### src/rtl/mult_div_pkg.sv
// Shared constants, state encoding and op encodings for the sequential multiply/divide unit.
package mult_div_pkg;

    localparam int DEFAULT_WIDTH = 32;
    localparam int ITERATIONS    = 32;

    typedef enum logic [1:0] {
        IDLE = 2'd0,
        MULT = 2'd1,
        DIV  = 2'd2,
        DONE = 2'd3
    } state_e;

    localparam logic OP_MULT = 1'b0;
    localparam logic OP_DIV  = 1'b1;

endpackage

### src/rtl/mult_div_unit_div_step.sv
// One restoring-division iteration: shift in the next dividend bit and keep the trial
// difference only when it stays non-negative.
module div_restoring_step
    import mult_div_pkg::*;
#(
    parameter int WIDTH = DEFAULT_WIDTH
) (
    input  logic [WIDTH:0]   rem_i,
    input  logic             bit_i,
    input  logic [WIDTH-1:0] divisor_i,
    output logic [WIDTH:0]   rem_o,
    output logic             q_o
);

    logic [WIDTH+1:0] shifted;
    logic [WIDTH+1:0] trial;

    // One extra top bit keeps the borrow visible even if the shifted remainder uses bit WIDTH.
    always_comb begin
        shifted = {rem_i, bit_i};
        trial   = shifted - {2'b00, divisor_i};
        q_o     = ~trial[WIDTH+1];
        rem_o   = q_o ? trial[WIDTH:0] : shifted[WIDTH:0];
    end

endmodule

### src/rtl/mult_div_unit.sv
// Sequential signed multiply (radix-2 Booth) / divide (restoring on magnitudes) unit with
// HI/LO result registers for the multicycle datapath.
module mult_div_unit
    import mult_div_pkg::*;
#(
    parameter int WIDTH = DEFAULT_WIDTH
) (
    input  logic             clk,
    input  logic             reset,
    input  logic             start,
    input  logic             op,
    input  logic [WIDTH-1:0] operand_a,
    input  logic [WIDTH-1:0] operand_b,
    output logic             busy,
    output logic             done,
    output logic             div_by_zero,
    output logic [WIDTH-1:0] hi,
    output logic [WIDTH-1:0] lo
);

    localparam int CNT_W = $clog2(ITERATIONS);

    state_e             state_q, state_d;
    logic [CNT_W-1:0]   cnt_q, cnt_d;
    logic [2*WIDTH+1:0] booth_q, booth_d;
    logic [WIDTH:0]     rem_q, rem_d;
    logic [WIDTH-1:0]   quot_q, quot_d;
    logic [WIDTH-1:0]   opnd_q, opnd_d;
    logic               neg_quot_q, neg_quot_d;
    logic               neg_rem_q, neg_rem_d;
    logic               dbz_q, dbz_d;
    logic [WIDTH-1:0]   hi_q, hi_d;
    logic [WIDTH-1:0]   lo_q, lo_d;

    logic [WIDTH:0]     step_rem;
    logic               step_q;
    logic [WIDTH-1:0]   quot_next;
    logic [WIDTH:0]     acc_sum;
    logic [2*WIDTH+1:0] booth_next;
    logic [WIDTH-1:0]   abs_a, abs_b;
    logic               accept;
    logic               last_iter;

    div_restoring_step #(.WIDTH(WIDTH)) u_div_step (
        .rem_i     (rem_q),
        .bit_i     (quot_q[WIDTH-1]),
        .divisor_i (opnd_q),
        .rem_o     (step_rem),
        .q_o       (step_q)
    );

    assign quot_next = {quot_q[WIDTH-2:0], step_q};
    assign abs_a     = operand_a[WIDTH-1] ? (~operand_a + 1'b1) : operand_a;
    assign abs_b     = operand_b[WIDTH-1] ? (~operand_b + 1'b1) : operand_b;
    assign accept    = start && ((state_q == IDLE) || (state_q == DONE));
    assign last_iter = (cnt_q == CNT_W'(ITERATIONS - 1));

    // Booth accumulator is one bit wider than the operand so that -2^(WIDTH-1) can be subtracted safely.
    always_comb begin
        unique case (booth_q[1:0])
            2'b01:   acc_sum = booth_q[2*WIDTH+1:WIDTH+1] + {opnd_q[WIDTH-1], opnd_q};
            2'b10:   acc_sum = booth_q[2*WIDTH+1:WIDTH+1] - {opnd_q[WIDTH-1], opnd_q};
            default: acc_sum = booth_q[2*WIDTH+1:WIDTH+1];
        endcase
        booth_next = {acc_sum[WIDTH], acc_sum, booth_q[WIDTH:1]};
    end

    always_comb begin
        state_d    = state_q;
        cnt_d      = cnt_q;
        booth_d    = booth_q;
        rem_d      = rem_q;
        quot_d     = quot_q;
        opnd_d     = opnd_q;
        neg_quot_d = neg_quot_q;
        neg_rem_d  = neg_rem_q;
        dbz_d      = dbz_q;
        hi_d       = hi_q;
        lo_d       = lo_q;

        unique case (state_q)
            IDLE: ;
            MULT: begin
                booth_d = booth_next;
                cnt_d   = cnt_q + 1'b1;
                if (last_iter) begin
                    state_d = DONE;
                    hi_d    = booth_next[2*WIDTH:WIDTH+1];
                    lo_d    = booth_next[WIDTH:1];
                end
            end
            DIV: begin
                rem_d  = step_rem;
                quot_d = quot_next;
                cnt_d  = cnt_q + 1'b1;
                if (last_iter) begin
                    state_d = DONE;
                    lo_d    = neg_quot_q ? (~quot_next + 1'b1) : quot_next;
                    hi_d    = neg_rem_q ? (~step_rem[WIDTH-1:0] + 1'b1) : step_rem[WIDTH-1:0];
                end
            end
            DONE: begin
                if (!start) state_d = IDLE;
            end
            default: state_d = IDLE;
        endcase

        // A divide by zero skips the iterations and leaves HI/LO untouched.
        if (accept) begin
            cnt_d = '0;
            dbz_d = 1'b0;
            if (op == OP_DIV) begin
                if (operand_b == '0) begin
                    state_d = DONE;
                    dbz_d   = 1'b1;
                end else begin
                    state_d    = DIV;
                    rem_d      = '0;
                    quot_d     = abs_a;
                    opnd_d     = abs_b;
                    neg_quot_d = operand_a[WIDTH-1] ^ operand_b[WIDTH-1];
                    neg_rem_d  = operand_a[WIDTH-1];
                end
            end else begin
                state_d = MULT;
                booth_d = {{(WIDTH+1){1'b0}}, operand_b, 1'b0};
                opnd_d  = operand_a;
            end
        end
    end

    always_ff @(posedge clk or negedge reset) begin
        if (!reset) begin
            state_q    <= IDLE;
            cnt_q      <= '0;
            booth_q    <= '0;
            rem_q      <= '0;
            quot_q     <= '0;
            opnd_q     <= '0;
            neg_quot_q <= 1'b0;
            neg_rem_q  <= 1'b0;
            dbz_q      <= 1'b0;
            hi_q       <= '0;
            lo_q       <= '0;
        end else begin
            state_q    <= state_d;
            cnt_q      <= cnt_d;
            booth_q    <= booth_d;
            rem_q      <= rem_d;
            quot_q     <= quot_d;
            opnd_q     <= opnd_d;
            neg_quot_q <= neg_quot_d;
            neg_rem_q  <= neg_rem_d;
            dbz_q      <= dbz_d;
            hi_q       <= hi_d;
            lo_q       <= lo_d;
        end
    end

    assign busy        = (state_q == MULT) || (state_q == DIV);
    assign done        = (state_q == DONE);
    assign div_by_zero = (state_q == DONE) && dbz_q;
    assign hi          = hi_q;
    assign lo          = lo_q;

endmodule

### config.mk
export PLATFORM = ihp-sg13g2
export DESIGN_NAME = mult_div_unit
export DESIGN_NICKNAME = d
export VERILOG_FILES = /design/src/rtl/mult_div_pkg.sv /design/src/rtl/mult_div_unit_div_step.sv /design/src/rtl/mult_div_unit.sv
export SDC_FILE = /design/constraint.sdc
export NUM_CORES = 1
export LEC_CHECK = 0
export ABC_AREA = 1
export BUFFER_PORTS_ARGS = -buffer_cell sg13g2_buf_4
export CAP_MARGIN = 20
export CELL_PAD_IN_SITES_DETAIL_PLACEMENT = 0
export CELL_PAD_IN_SITES_GLOBAL_PLACEMENT = 1
export CORE_MARGIN = 35
export CORE_UTILIZATION = 45
export DETAILED_ROUTE_END_ITERATION = 10
export PLACE_DENSITY_LB_ADDON = 0.12
export SLEW_MARGIN = 15
export SYNTH_ARGS = -nofsm -noshare
export SYNTH_HDL_FRONTEND = slang
export SYNTH_SLANG_ARGS = --single-unit
### constraint.sdc
create_clock -name clk -period 8.4 [get_ports clk]
set_input_delay 1.68 -clock clk [delete_from_list [all_inputs] [get_ports clk]]
set_output_delay 1.68 -clock clk [all_outputs]
set_load 0.03 [all_outputs]
[Word-level counts from Yosys, hierarchy flattened]
Cells that the tools add are included.
Word-level totals
  flip-flop bits (word level): 237
  bits in latches: 0
  memory bits (writable): 0
  memory bits (read-only): 0
  input port bits: 68
  output and inout port bits: 67
  word-level logic and storage cells: 86
  memories kept: 0
Cells by class
  $add $sub $neg: 8
  multipliers: 0
  div/mod/pow operators: 0
  magnitude comparators: 0
  equal/unequal tests: 11
  shift operators: 0
  mux-type cells: 35
  bitwise gates (word level): 7
  reductions and logical operators: 14
Operator list (number)
  $mux W32: 14
  $mux W66: 3
  $mux W33: 5
  $add A32 B1 Y32 const B: 4
  $not A32 Y32: 4
  $pmux W32 S2: 2
  $pmux W33 S2: 1
  $sub A34 B32 Y34: 1
  $add A33 B33 Y33: 1
  $sub A33 B33 Y33: 1
  $logic_not A32 Y1: 1
  $mux W5: 2
  $reduce_and A3 Y1: 3
  $mux W2: 4
  $eq A2 B2 Y1 const B: 3
  $ne A2 B2 Y1 const B: 3
  $add A5 B1 Y5 const B: 1
  $eq A5 B5 Y1 const B: 1
  $eq A2 B1 Y1 const B: 2
  $pmux W2 S2: 1
  $reduce_bool A2 Y1: 2
  $mux W1: 3
  $ne A3 B1 Y1 const B: 1
  $ne A3 B2 Y1 const B: 1
  8 further kinds: 11

[Depth between registers and ports, before layout]
Gate-level depths: netlist of run 1.
  word-level depth: 7
  gate-level depth with buffers: 51
  gate-level depth less buffers: 48

[Cells and area by module]
From an unflattened synthesis of run 1, not the netlist that was laid out.
Unflattened totals
  cell total of the unflattened synthesis: 2490
  area, all modules: 32019.7 µm²
Modules (own cells, without submodules)
  mult_div_unit: times used 1, cells an instance 2107, area each 28451.2 µm², sequential area each 11610.3 µm²
  div_restoring_step: times used 1, cells an instance 383, area each 3568.4 µm², sequential area each 0.0 µm²

[Least setup slack after synthesis of run 1]
Ideal clock, no wire load.
  path type: input to register
  from: input operand_b[0]
  to: register quot_q[14]
  library setup time: 127 ps
  arrival time: 4703 ps
  required time: 8273 ps
  slack: 3570 ps
  stages: 37
  cell sequence: buf_2 > nand3b_1 > nand2b_1 > nor4_1 > nand3b_1 > nor2_2 > inv_1 > nor3_1 > nand2b_1 > nor2_2 > inv_1 > nor2_1 > inv_1 > nor3_1 > nand2b_1 > nor2_1 > inv_1 > nor2_1 > inv_1 > nor3_2 > nand3_1 > nand2b_1 > nor2_1 > inv_1 > nor2_2 > inv_1 > nor3_1 > nand4_1 > buf_4 > nand2_1 > nor2_1 > buf_4 > nor2_2 > buf_8 > inv_4 > buf_4 > o21ai_1
Between the ends
  word-level cells in the longest chain between the ends: 4
RTL lines
  start, declared: line mult_div_unit.sv:13  | input logic [WIDTH-1:0] operand_b,
  $logic_not A32 Y1: line mult_div_unit.sv:113  | if (operand_b == '0) begin
  $mux W32: line mult_div_unit.sv:113
  $mux W32: line mult_div_unit.sv:112  | if (op == OP_DIV) begin
  $mux W32: line mult_div_unit.sv:109  | if (accept) begin
  end signal, assigned: line mult_div_unit.sv:150  | quot_q <= quot_d;
  end, declared: line mult_div_unit.sv:27  | logic [WIDTH-1:0] quot_q, quot_d;
No other way between the ends.
A chain may end at the register's enable or synchronous reset.

[Worst setup path in the final report of run 1]
  from: input operand_b[1]
  to: register quot_q[27]
The elaborated chain is that of the path after synthesis.

==> results of run 1 <==
==> metrics by stage <==
step | util, % | total power, µW
6_report | 51.0 | 6570
5_1_grt | 51.0 | 7050
4_1_cts | 51.0 | 6560
3_5_place_dp | 48.5 | 5560
3_3_place_gp | 48.5 | 5510
2_1_floorplan | - | 4770
==> routing by layer <==
metal,vias to the layer above,track usage [%]
Metal5,-,0
Metal4,0,0.0524
Metal2,7518,21.7
Metal3,418,14.9
Metal1,8577,-
==> final cells by class <==
| cell class | instances | area [µm²] | area share, % |
|---|---|---|---|
| clock buffers | 42 | 1690 | 4.89 |
| multi-input cells | 1792 | 16300 | 47.2 |
| flip-flops and latches | 237 | 11600 | 33.7 |
| repair buffers | 307 | 3200 | 9.28 |
| inverters | 311 | 1730 | 5.01 |
==> kinds of logic (layout without fill, tap and decap cells) <==
logic type      count (synthesis)  count (layout)  share of synthesized area (%)
flops                         237             237                           37.1
mux                             2               2                          0.116
simple gates                 1053            1053                           27.3
xor+xnor                      131             131                           6.08
compound gates                606             606                           18.5
buf+inv                       485             660                           10.8
==> Yosys cell counts (2+ instances only) <==
library cell	n	area share (%)
a21o_1	28	1.1
nor2b_1	36	1.0
inv_1	300	5.2
nor2_2	14	0.49
nor2b_2	4	0.16
nor2_1	292	6.8
nand2_2	41	1.4
buf_2	17	0.49
buf_4	23	1.1
inv_4	4	0.14
inv_2	7	0.16
nand2b_1	65	1.9
nand2_1	411	9.5
a221oi_1	15	0.70
xor2_1	26	1.2
and2_1	23	0.67
a21oi_1	202	5.9
buf_8	12	0.91
xnor2_1	105	4.9
nor3_2	6	0.31
or2_1	5	0.15
nand2b_2	3	0.14
nand4_1	6	0.21
nor3_1	19	0.55
buf_1	122	2.8
dfrbpq_1	237	37
a22oi_1	56	1.9
and3_1	3	0.12
nor4_1	5	0.17
mux2_1	2	0.12
o21ai_1	304	8.8
nand3b_1	14	0.57
nand3_1	105	3.0
==> state kept, by name (all words and copies together), names as in the netlist <==
| name | cells |
|---|---|
| hi | 32 |
| dbz_q | 1 |
| rem_q | 33 |
| lo | 32 |
| state_q | 2 |
| opnd_q | 32 |
| quot_q | 32 |
| cnt_q | 5 |
| neg_quot_q | 1 |
| neg_rem_q | 1 |
| booth_q | 66 |
==> power breakdown <==
part	total [µW]	internal (µW)	switching (µW)
Clock	1000	640	358
Sequential	2300	2080	223
Combinational	3270	1150	2120
==> worst max-delay path by stage <==
| stage | slack [ns] | start | endpoint | cells past startpoint |
|---|---|---|---|---|
| 2_1_floorplan | 3.57 | operand_b[0] | quot_q[14] | 37 |
| 3_3_place_gp | 2.69 | operand_b[2] | quot_q[25] | 36 |
| 3_5_place_dp | 2.55 | operand_b[2] | quot_q[20] | 36 |
| 4_1_cts | 2.91 | operand_b[2] | quot_q[27] | 36 |
| 5_1_grt | 2.30 | operand_b[2] | quot_q[20] | 36 |
| 6_report | 2.80 | operand_b[1] | quot_q[27] | 36 |
==> worst max-delay path: cells and delay by family <==
family	cells	cell delay, ns
and+or+nand+nor	23	2.98
AOI/OAI and AO/OA	1	0.12
buffers and inverters	12	0.97
==> run_results.csv, run 1 <==
group,metric,value,unit
pwr,peakVddDrop,5620,µV
grt,grt_pass1_vias,16300,
critical_path,critical-path-slowest-cell,"nor4_1",
place,pre_cts_slack,2.55,ns
place,place_area,32800,µm²
clock_network,hold_buffers,0,
routing,metal2Wirelength,40300,µm
routing,routed_wl,79000,µm
cells_and_area,fill_cells,4079,
clock_network,cts.sinks,237,
logic_synthesis,synth_seq_cells,237,
cells_and_area,mostFrequentLayoutCell,"nand2_1",
die,die_h,334,µm
cells_and_area,finish.instance_area,34500,µm²
timing,rsz0062_at_grt,"no",
critical_path,r2r-end,"hi[27]",
critical_path,reg2reg_setup_slack,3.16,ns
die,nWellTaps,0,
die,initial_core_util,46.2,%
critical_path,max_stage_delay,0.24,ns
critical_path,crit_required,8.57,ns
routing,vias,16500,
timing,setup_viol,0,
grt,grt_max_degree,9,
clock_network,post_cts.repair.setup_buffers,0,
clock_network,root_buffer,"buf_8",
routing,wl_metal4,2850,µm
logic_synthesis,synth_cells,2514,
place,hpwlAfterDp,65700,µm
die,dieArea,111000,µm²
place,portBuffers,134,
die,placementRows,68,
routing,top_layer_used,"Metal4",
routing,drc_errors,0,
cells_and_area,antennaDiodeCount,0,
clock_network,clock_latency,0.31,ns
critical_path,critPathLaunchType,"primary input",
run,drv_cap,0,
min_path,holdPathEnd,"cnt_q[3]",
critical_path,r2r_cells,48,
logic_synthesis,syn_nets,2582,
min_path,holdCritStartpoint,"cnt_q[3]",
pwr,p_per_area,190,nW/µm²
clock_network,cts_resized,0,
timing,relSlewSlack,69.7,%
critical_path,arrival,5.77,ns
critical_path,worstPathMaxFanout,8,
logic_synthesis,synth.avg_cell_area,12.4,µm²
place,placed_cells,2647,
die,die_w,334,µm
timing,finalCritPeriodShare,66.7,%
timing,timing.final.ws_setup,2.80,ns
logic_synthesis,ys_seq_area_share,37.1,%
timing,drv_fanout,0,
routing,drtPass1Iterations,4,
timing,fmax,179,MHz
critical_path,rr_startpoint,"opnd_q[0]",
timing,period_needed,5.60,ns
clock_network,numCtsBuffers,39,
cells_and_area,syn_to_final_growth,10.3,%
timing,clock_skew,0.0120,ns
cells_and_area,nets,2756,
cells_and_area,instances_no_fill,2689,
critical_path,end_kind,"flip-flop",
routing,routed_via_density,6.14,
grt,grt_pass1_wl,117000,µm
timing,worst_pin_slew,0.759,ns
timing,slew_viol_final,0,
die,num_io_pins,135,
cells_and_area,layout-drive-gt1-share,9.52,%
logic_synthesis,yosysUniqueCellTypes,35,
outcome,outcome,"completed",
min_path,hold_path_depth,1,
clock_network,clkTransAtPathRegs,0.03,ns
critical_path,worstSetupPathType,"in -> reg",
critical_path,cp_common_cell,"inv_1",
clock_network,cts_tree,"built",
logic_synthesis,synth_warnings,1,
grt,grt_usage,9.01,%
clock_network,cts-htree-levels,3,
logic_synthesis,synth_area,31300,µm²
routing,post_drt_wl_per_cell,29.4,µm
timing,finalHoldViolations,0,
die,core,67600,µm²
logic_synthesis,ys.flop_type,"dfrbpq_1",
grt,grt_remaining_overflow,0,
routing,first_iter_violations,963,
pwr,p_leak,2.24,µW
timing,whs,0.282,ns
clock_network,clock_path_buffers,3,
routing,ant_nets,0,
timing,tns,0,ns
cells_and_area,final_cell_mix,"411 x nand2_1, 304 x o21ai_1, 300 x inv_1",
routing,metal3_length,35900,µm
grt,antenna_found_initial,0,
min_path,min_path_type,"reg -> reg",
place,place_congestion,0.511,
Note: power is estimated with default switching activity, not from simulation.
==> inputs of run 2 (changes only) <==
--- a/config.mk
+++ b/config.mk
@@ -11,7 +11,7 @@
 export CELL_PAD_IN_SITES_DETAIL_PLACEMENT = 0
 export CELL_PAD_IN_SITES_GLOBAL_PLACEMENT = 1
 export CORE_MARGIN = 35
-export CORE_UTILIZATION = 45
+export CORE_UTILIZATION = 43
 export DETAILED_ROUTE_END_ITERATION = 10
 export PLACE_DENSITY_LB_ADDON = 0.12
 export SLEW_MARGIN = 15
==> constraint.sdc (replaced) <==
create_clock -name clk -period 5.05 [get_ports clk]
set_input_delay 1.01 -clock clk [delete_from_list [all_inputs] [get_ports clk]]
set_output_delay 1.01 -clock clk [all_outputs]
set_load 0.03 [all_outputs]
==> run_results.csv, run 2 (synthesis results as in run 1) <==
group,metric,value,unit
timing,setup_viol,0,
place,pre_cts_slack,0.298,ns
place,place_congestion,0.505,
critical_path,cpLargestDelayFamily,"simple AND/OR/NAND/NOR gates",
cells_and_area,syn_to_final_growth,10.8,%
cells_and_area,mostFrequentLayoutCell,"nand2_1",
place,hpwlAfterDp,65700,µm
pwr,p_per_area,316,nW/µm²
timing,timing.final.ws_setup,0.520,ns
cells_and_area,largest_register,"booth_q",
critical_path,worstSetupPathType,"reg -> reg",
critical_path,critPathBufInv,6,
critical_path,critPathLaunchType,"flip-flop",
routing,ant_nets,0,
die,nWellTaps,0,
clock_network,cts.sinks,237,
die,placementRows,70,
cells_and_area,utilization,48.6,%
clock_network,clock_path_buffers,3,
pwr,clkPwrFrac,15.3,%
die,die_w,340,µm
grt,grt_usage,8.79,%
pwr,p_int,6460,µW
timing,worst_pin_slew,0.629,ns
timing,relSlewSlack,74.9,%
timing,fmax,221,MHz
grt,grt_max_degree,9,
cells_and_area,final_cell_mix,"411 x nand2_1, 304 x o21ai_1, 300 x inv_1",
grt,grt_remaining_overflow,0,
die,initial_core_util,43.9,%
clock_network,clkTransAtPathRegs,0.03,ns
critical_path,end_kind,"flip-flop",
cells_and_area,antennaDiodeCount,0,
critical_path,arrival,4.70,ns
cells_and_area,fill_cells,4469,
grt,grt_pass1_vias,16800,
timing,drv_fanout,0,
critical_path,cp_common_cell,"nand2_2",
critical_path,max_stage_delay,0.19,ns
pwr,p_leak,2.43,µW
timing,rsz0062_at_grt,"yes",
timing,finalHoldViolations,0,
cells_and_area,layout-drive-gt1-share,9.99,%
cells_and_area,multiInputGateArea,16300,µm²
clock_network,clock_latency,0.31,ns
grt,grt_pass1_wl,119000,µm
clock_network,cts_tree,"built",
pwr,p_comb_share,49.9,%
timing,clock_skew,0.0103,ns
timing,slew_viol_final,0,
die,num_io_pins,135,
critical_path,worstPathMaxFanout,8,
clock_network,numCtsBuffers,39,
pwr,switchingPower,4490,µW
die,die_h,340,µm
outcome,outcome,"completed",
routing,post_drt_wl_per_cell,29.5,µm
die,core,71300,µm²
min_path,min_path_type,"reg -> reg",
routing,first_iter_violations,771,
routing,drtPass1Iterations,5,
routing,drc_errors,0,
timing,period_needed,4.53,ns
run,drv_cap,0,
cells_and_area,regArea,11600,µm²
timing,finalCritPeriodShare,89.7,%
die,dieArea,115000,µm²
routing,metal3_length,37000,µm
grt,antenna_found_initial,0,
clock_network,cts-htree-levels,3,
cells_and_area,top_regs,"booth_q: 66 flops, rem_q: 33 flops",
pwr,switching_share,41.0,%
routing,metal2Wirelength,40100,µm
routing,wl_metal4,2430,µm
critical_path,crit_required,5.22,ns
pwr,seqPwrFrac,34.8,%
place,portBuffers,134,
critical_path,critical-path-slowest-cell,"dfrbpq_1",
clock_network,root_buffer,"buf_8",
pwr,peakVddDrop,9530,µV
routing,routed_via_density,6.14,
routing,vias,16600,
cells_and_area,nets,2769,
cells_and_area,largest_reg_flops,66,
routing,routed_wl,79600,µm
==> run 2: cell types whose count changed in the layout (fill, tap and decap cells not counted), sizes merged <==
| cell | previous run | this run |
|---|---|---|
| buf | 349 | 362 |
==> run 2: power by group through the flow <==
stage          registers (µW)  clock network [µW]  logic (µW)
2_1_floorplan            3640                   0        4300
3_3_place_gp             3830                   0        5390
3_5_place_dp             3830                   0        5450
4_1_cts                  3810                1680        5470
5_1_grt                  3870                1750        6200
6_report                 3820                1670        5460
==> run 2: area by class of cell <==
class / count / area share, %
inverters: 311 / 4.99
repair buffers: 320 / 9.67
clock buffers: 42 / 4.87
flip-flops and latches: 237 / 33.5
multi-input cells: 1792 / 46.9
==> run 2: stage by stage <==
step           TNS [ns]  hold slack (ns)  std cells  total power [µW]  area, µm²
3_3_place_gp          0            0.275       2654              9210      32900
5_1_grt        -0.00924            0.303       2702             11800      34600
2_1_floorplan         0            0.263       2514              7930      31300
4_1_cts               0            0.290       2696             11000      34600
6_report              0            0.286       2702             11000      34600
3_5_place_dp          0            0.282       2654              9280      32900
==> run 2: final timing paths <==
kind                             from         to  slack (ns)  cells after the start
setup / recovery           quot_q[31]     hi[23]        0.52                     52
hold / removal                 hi[14]     hi[14]        0.29                      2
setup reg to reg           quot_q[31]     hi[23]        0.52                     52
hold reg to reg                hi[14]     hi[14]        0.29                      2
max in group asynchronous       reset     hi[27]        3.05                      5
min in group asynchronous       reset  rem_q[26]        0.94                      1
==> run 2: repair_timing <==
| action | in CTS | in global routing |
|---|---|---|
| endpoints found under the setup margin | 0 | 8 |
| setup buffers | 0 | 6 |
| resized for setup | 0 | 2 |
| hold buffers | 0 | 0 |
| hold endpoints to repair | 0 | 0 |
==> run 2: worst min-delay path: stages, from the launching register on <==
cell,delay (ns)
dfrbpq_1,0.17
nand2_1,0.04
o21ai_1,0.04
==> run 2: layer usage <==
metal | share of wire, % | up-vias | track usage (%)
Metal1 | - | 8606 | -
Metal2 | 50 | 7643 | 20.5
Metal3 | 47 | 345 | 15.1
Metal4 | 3.0 | 0 | 0.0935
Metal5 | 0 | - | 0
==> inputs of run 3 (changes only) <==
--- a/config.mk
+++ b/config.mk
@@ -6,13 +6,13 @@
 export NUM_CORES = 1
 export LEC_CHECK = 0
 export ABC_AREA = 1
-export BUFFER_PORTS_ARGS = -buffer_cell sg13g2_buf_4
 export CAP_MARGIN = 20
 export CELL_PAD_IN_SITES_DETAIL_PLACEMENT = 0
 export CELL_PAD_IN_SITES_GLOBAL_PLACEMENT = 1
 export CORE_MARGIN = 35
-export CORE_UTILIZATION = 43
+export CORE_UTILIZATION = 45
 export DETAILED_ROUTE_END_ITERATION = 10
+export DONT_BUFFER_PORTS = 1
 export PLACE_DENSITY_LB_ADDON = 0.12
 export SLEW_MARGIN = 15
 export SYNTH_ARGS = -nofsm -noshare
==> run_results.csv, run 3 (synthesis results as in run 1) <==
group,metric,value,unit
timing,drv_fanout,0,
die,core,67600,µm²
grt,grt_remaining_overflow,0,
timing,timing.final.ws_setup,0.510,ns
critical_path,cp_common_cell,"nand2_2",
die,dieArea,111000,µm²
critical_path,worstSetupPathType,"reg -> reg",
clock_network,cts.sinks,237,
critical_path,arrival,4.71,ns
timing,slew_viol_final,0,
routing,post_drt_wl_per_cell,30.8,µm
clock_network,clkTransAtPathRegs,0.03,ns
critical_path,reg2reg_setup_slack,0.51,ns
grt,grt_pass1_vias,16000,
die,num_io_pins,135,
place,placed_cells,2469,
cells_and_area,top_regs,"booth_q: 66 flops, rem_q: 33 flops",
clock_network,root_buffer,"buf_8",
place,hpwlAfterDp,62100,µm
grt,grt_max_degree,238,
critical_path,critPathLaunchType,"flip-flop",
critical_path,r2r-end,"hi[25]",
routing,vias,16000,
cells_and_area,antennaDiodeCount,0,
timing,clock_skew,0.0114,ns
place,place_congestion,0.510,
timing,worst_pin_slew,0.632,ns
clock_network,numCtsBuffers,39,
critical_path,critical-path-slowest-cell,"dfrbpq_1",
cells_and_area,instances_no_fill,2517,
cells_and_area,nets,2584,
place,pre_cts_slack,0.122,ns
min_path,min_path_type,"reg -> reg",
routing,ant_nets,0,
pwr,fin_total_pwr,10900,µW
timing,fmax,220,MHz
clock_network,clock_path_buffers,3,
routing,metal2Wirelength,38600,µm
clock_network,cts-htree-levels,3,
outcome,outcome,"completed",
critical_path,crit_required,5.22,ns
clock_network,clock_latency,0.32,ns
critical_path,worstSetupEndpoint,"hi[25]",
pwr,p_leak,2.32,µW
critical_path,max_stage_delay,0.21,ns
die,nWellTaps,0,
cells_and_area,largest_register,"booth_q",
pwr,p_per_area,336,nW/µm²
routing,drc_errors,0,
pwr,peakVddDrop,9490,µV
cells_and_area,final_cell_mix,"411 x nand2_1, 304 x o21ai_1, 300 x inv_1",
die,placementRows,68,
grt,antenna_found_initial,0,
cells_and_area,mostFrequentLayoutCell,"nand2_1",
routing,wl_metal4,2670,µm
timing,finalCritPeriodShare,89.9,%
run,drv_cap,0,
clock_network,cts_tree,"built",
routing,routed_wl,77500,µm
cells_and_area,largest_reg_flops,66,
die,die_h,334,µm
cells_and_area,syn_to_final_growth,3.36,%
timing,period_needed,4.54,ns
grt,grt_usage,8.87,%
timing,finalHoldViolations,0,
cells_and_area,layout-drive-gt1-share,5.20,%
grt,grt_pass1_wl,115000,µm
place,portBuffers,0,
routing,routed_via_density,6.34,
timing,relSlewSlack,74.8,%
critical_path,rr_startpoint,"rem_q[1]",
critical_path,cp-startpoint,"rem_q[1]",
critical_path,worstPathMaxFanout,8,
die,die_w,334,µm
critical_path,end_kind,"flip-flop",
clock_network,hold_buffers,0,
timing,setup_viol,0,
cells_and_area,regArea,11600,µm²
routing,drtPass1Iterations,5,
critical_path,r2r_cells,50,
routing,metal3_length,36100,µm
cells_and_area,multiInputGateArea,16300,µm²
routing,first_iter_violations,882,
die,initial_core_util,46.2,%
cells_and_area,fill_cells,4217,
-- run 3: worst min-delay path by stage --
stage	start	to	slack, ns	cells past startpoint
finish	cnt_q[4]	cnt_q[4]	0.28	2
global route	booth_q[56]	booth_q[56]	0.30	2
global placement	cnt_q[4]	cnt_q[4]	0.28	2
floorplan	cnt_q[3]	cnt_q[3]	0.26	1
detailed placement	booth_q[56]	booth_q[56]	0.28	2
CTS	cnt_q[4]	cnt_q[4]	0.29	2
-- run 3: repair_timing --
item                                    CTS  global route
setup buffers                             0             6
endpoints found under the setup margin    0            32
gates resized for setup                   0             3
-- run 3: worst max-delay path, delay by kind of cell, from the launching register on --
kind	cells	cell delay [ns]
compound gates	4	0.27
xor+xnor	1	0.13
buf+inv	5	0.62
flops	1	0.21
simple gates	40	3.17
-- run 3: area by class of cell --
type | count | area share [%]
flip-flops and latches | 237 | 35.9
repair buffers | 135 | 3.11
inverters | 311 | 5.35
clock buffers | 42 | 5.22
multi-input cells | 1792 | 50.4
-- run 3: power breakdown --
| group | internal, µW | switching, µW | total, µW |
|---|---|---|---|
| clock network | 1060 | 601 | 1670 |
| logic | 1900 | 3500 | 5390 |
| registers | 3460 | 342 | 3800 |
| total | 6420 | 4440 | 10900 |
-- run 3: routing by layer --
layer / track usage, % / up-vias / part of all wire (%)
Metal5: 0.0244 / - / 0.13
Metal3: 15.1 / 331 / 47
Metal1: - / 8241 / -
Metal2: 20.5 / 7381 / 50
Metal4: 0.337 / 8 / 3.4
-- run 3: per-stage QoR --
stage	instance area [µm²]	setup TNS [ns]	util, %	hold slack (ns)
final	32300	0	47.8	0.284
after global placement	30500	0	45.2	0.278
after global routing	32300	-0.0175	47.8	0.301
after CTS	32200	0	47.7	0.288
after floorplan	31300	0	-	0.263
after detailed placement	30500	0	45.2	0.281
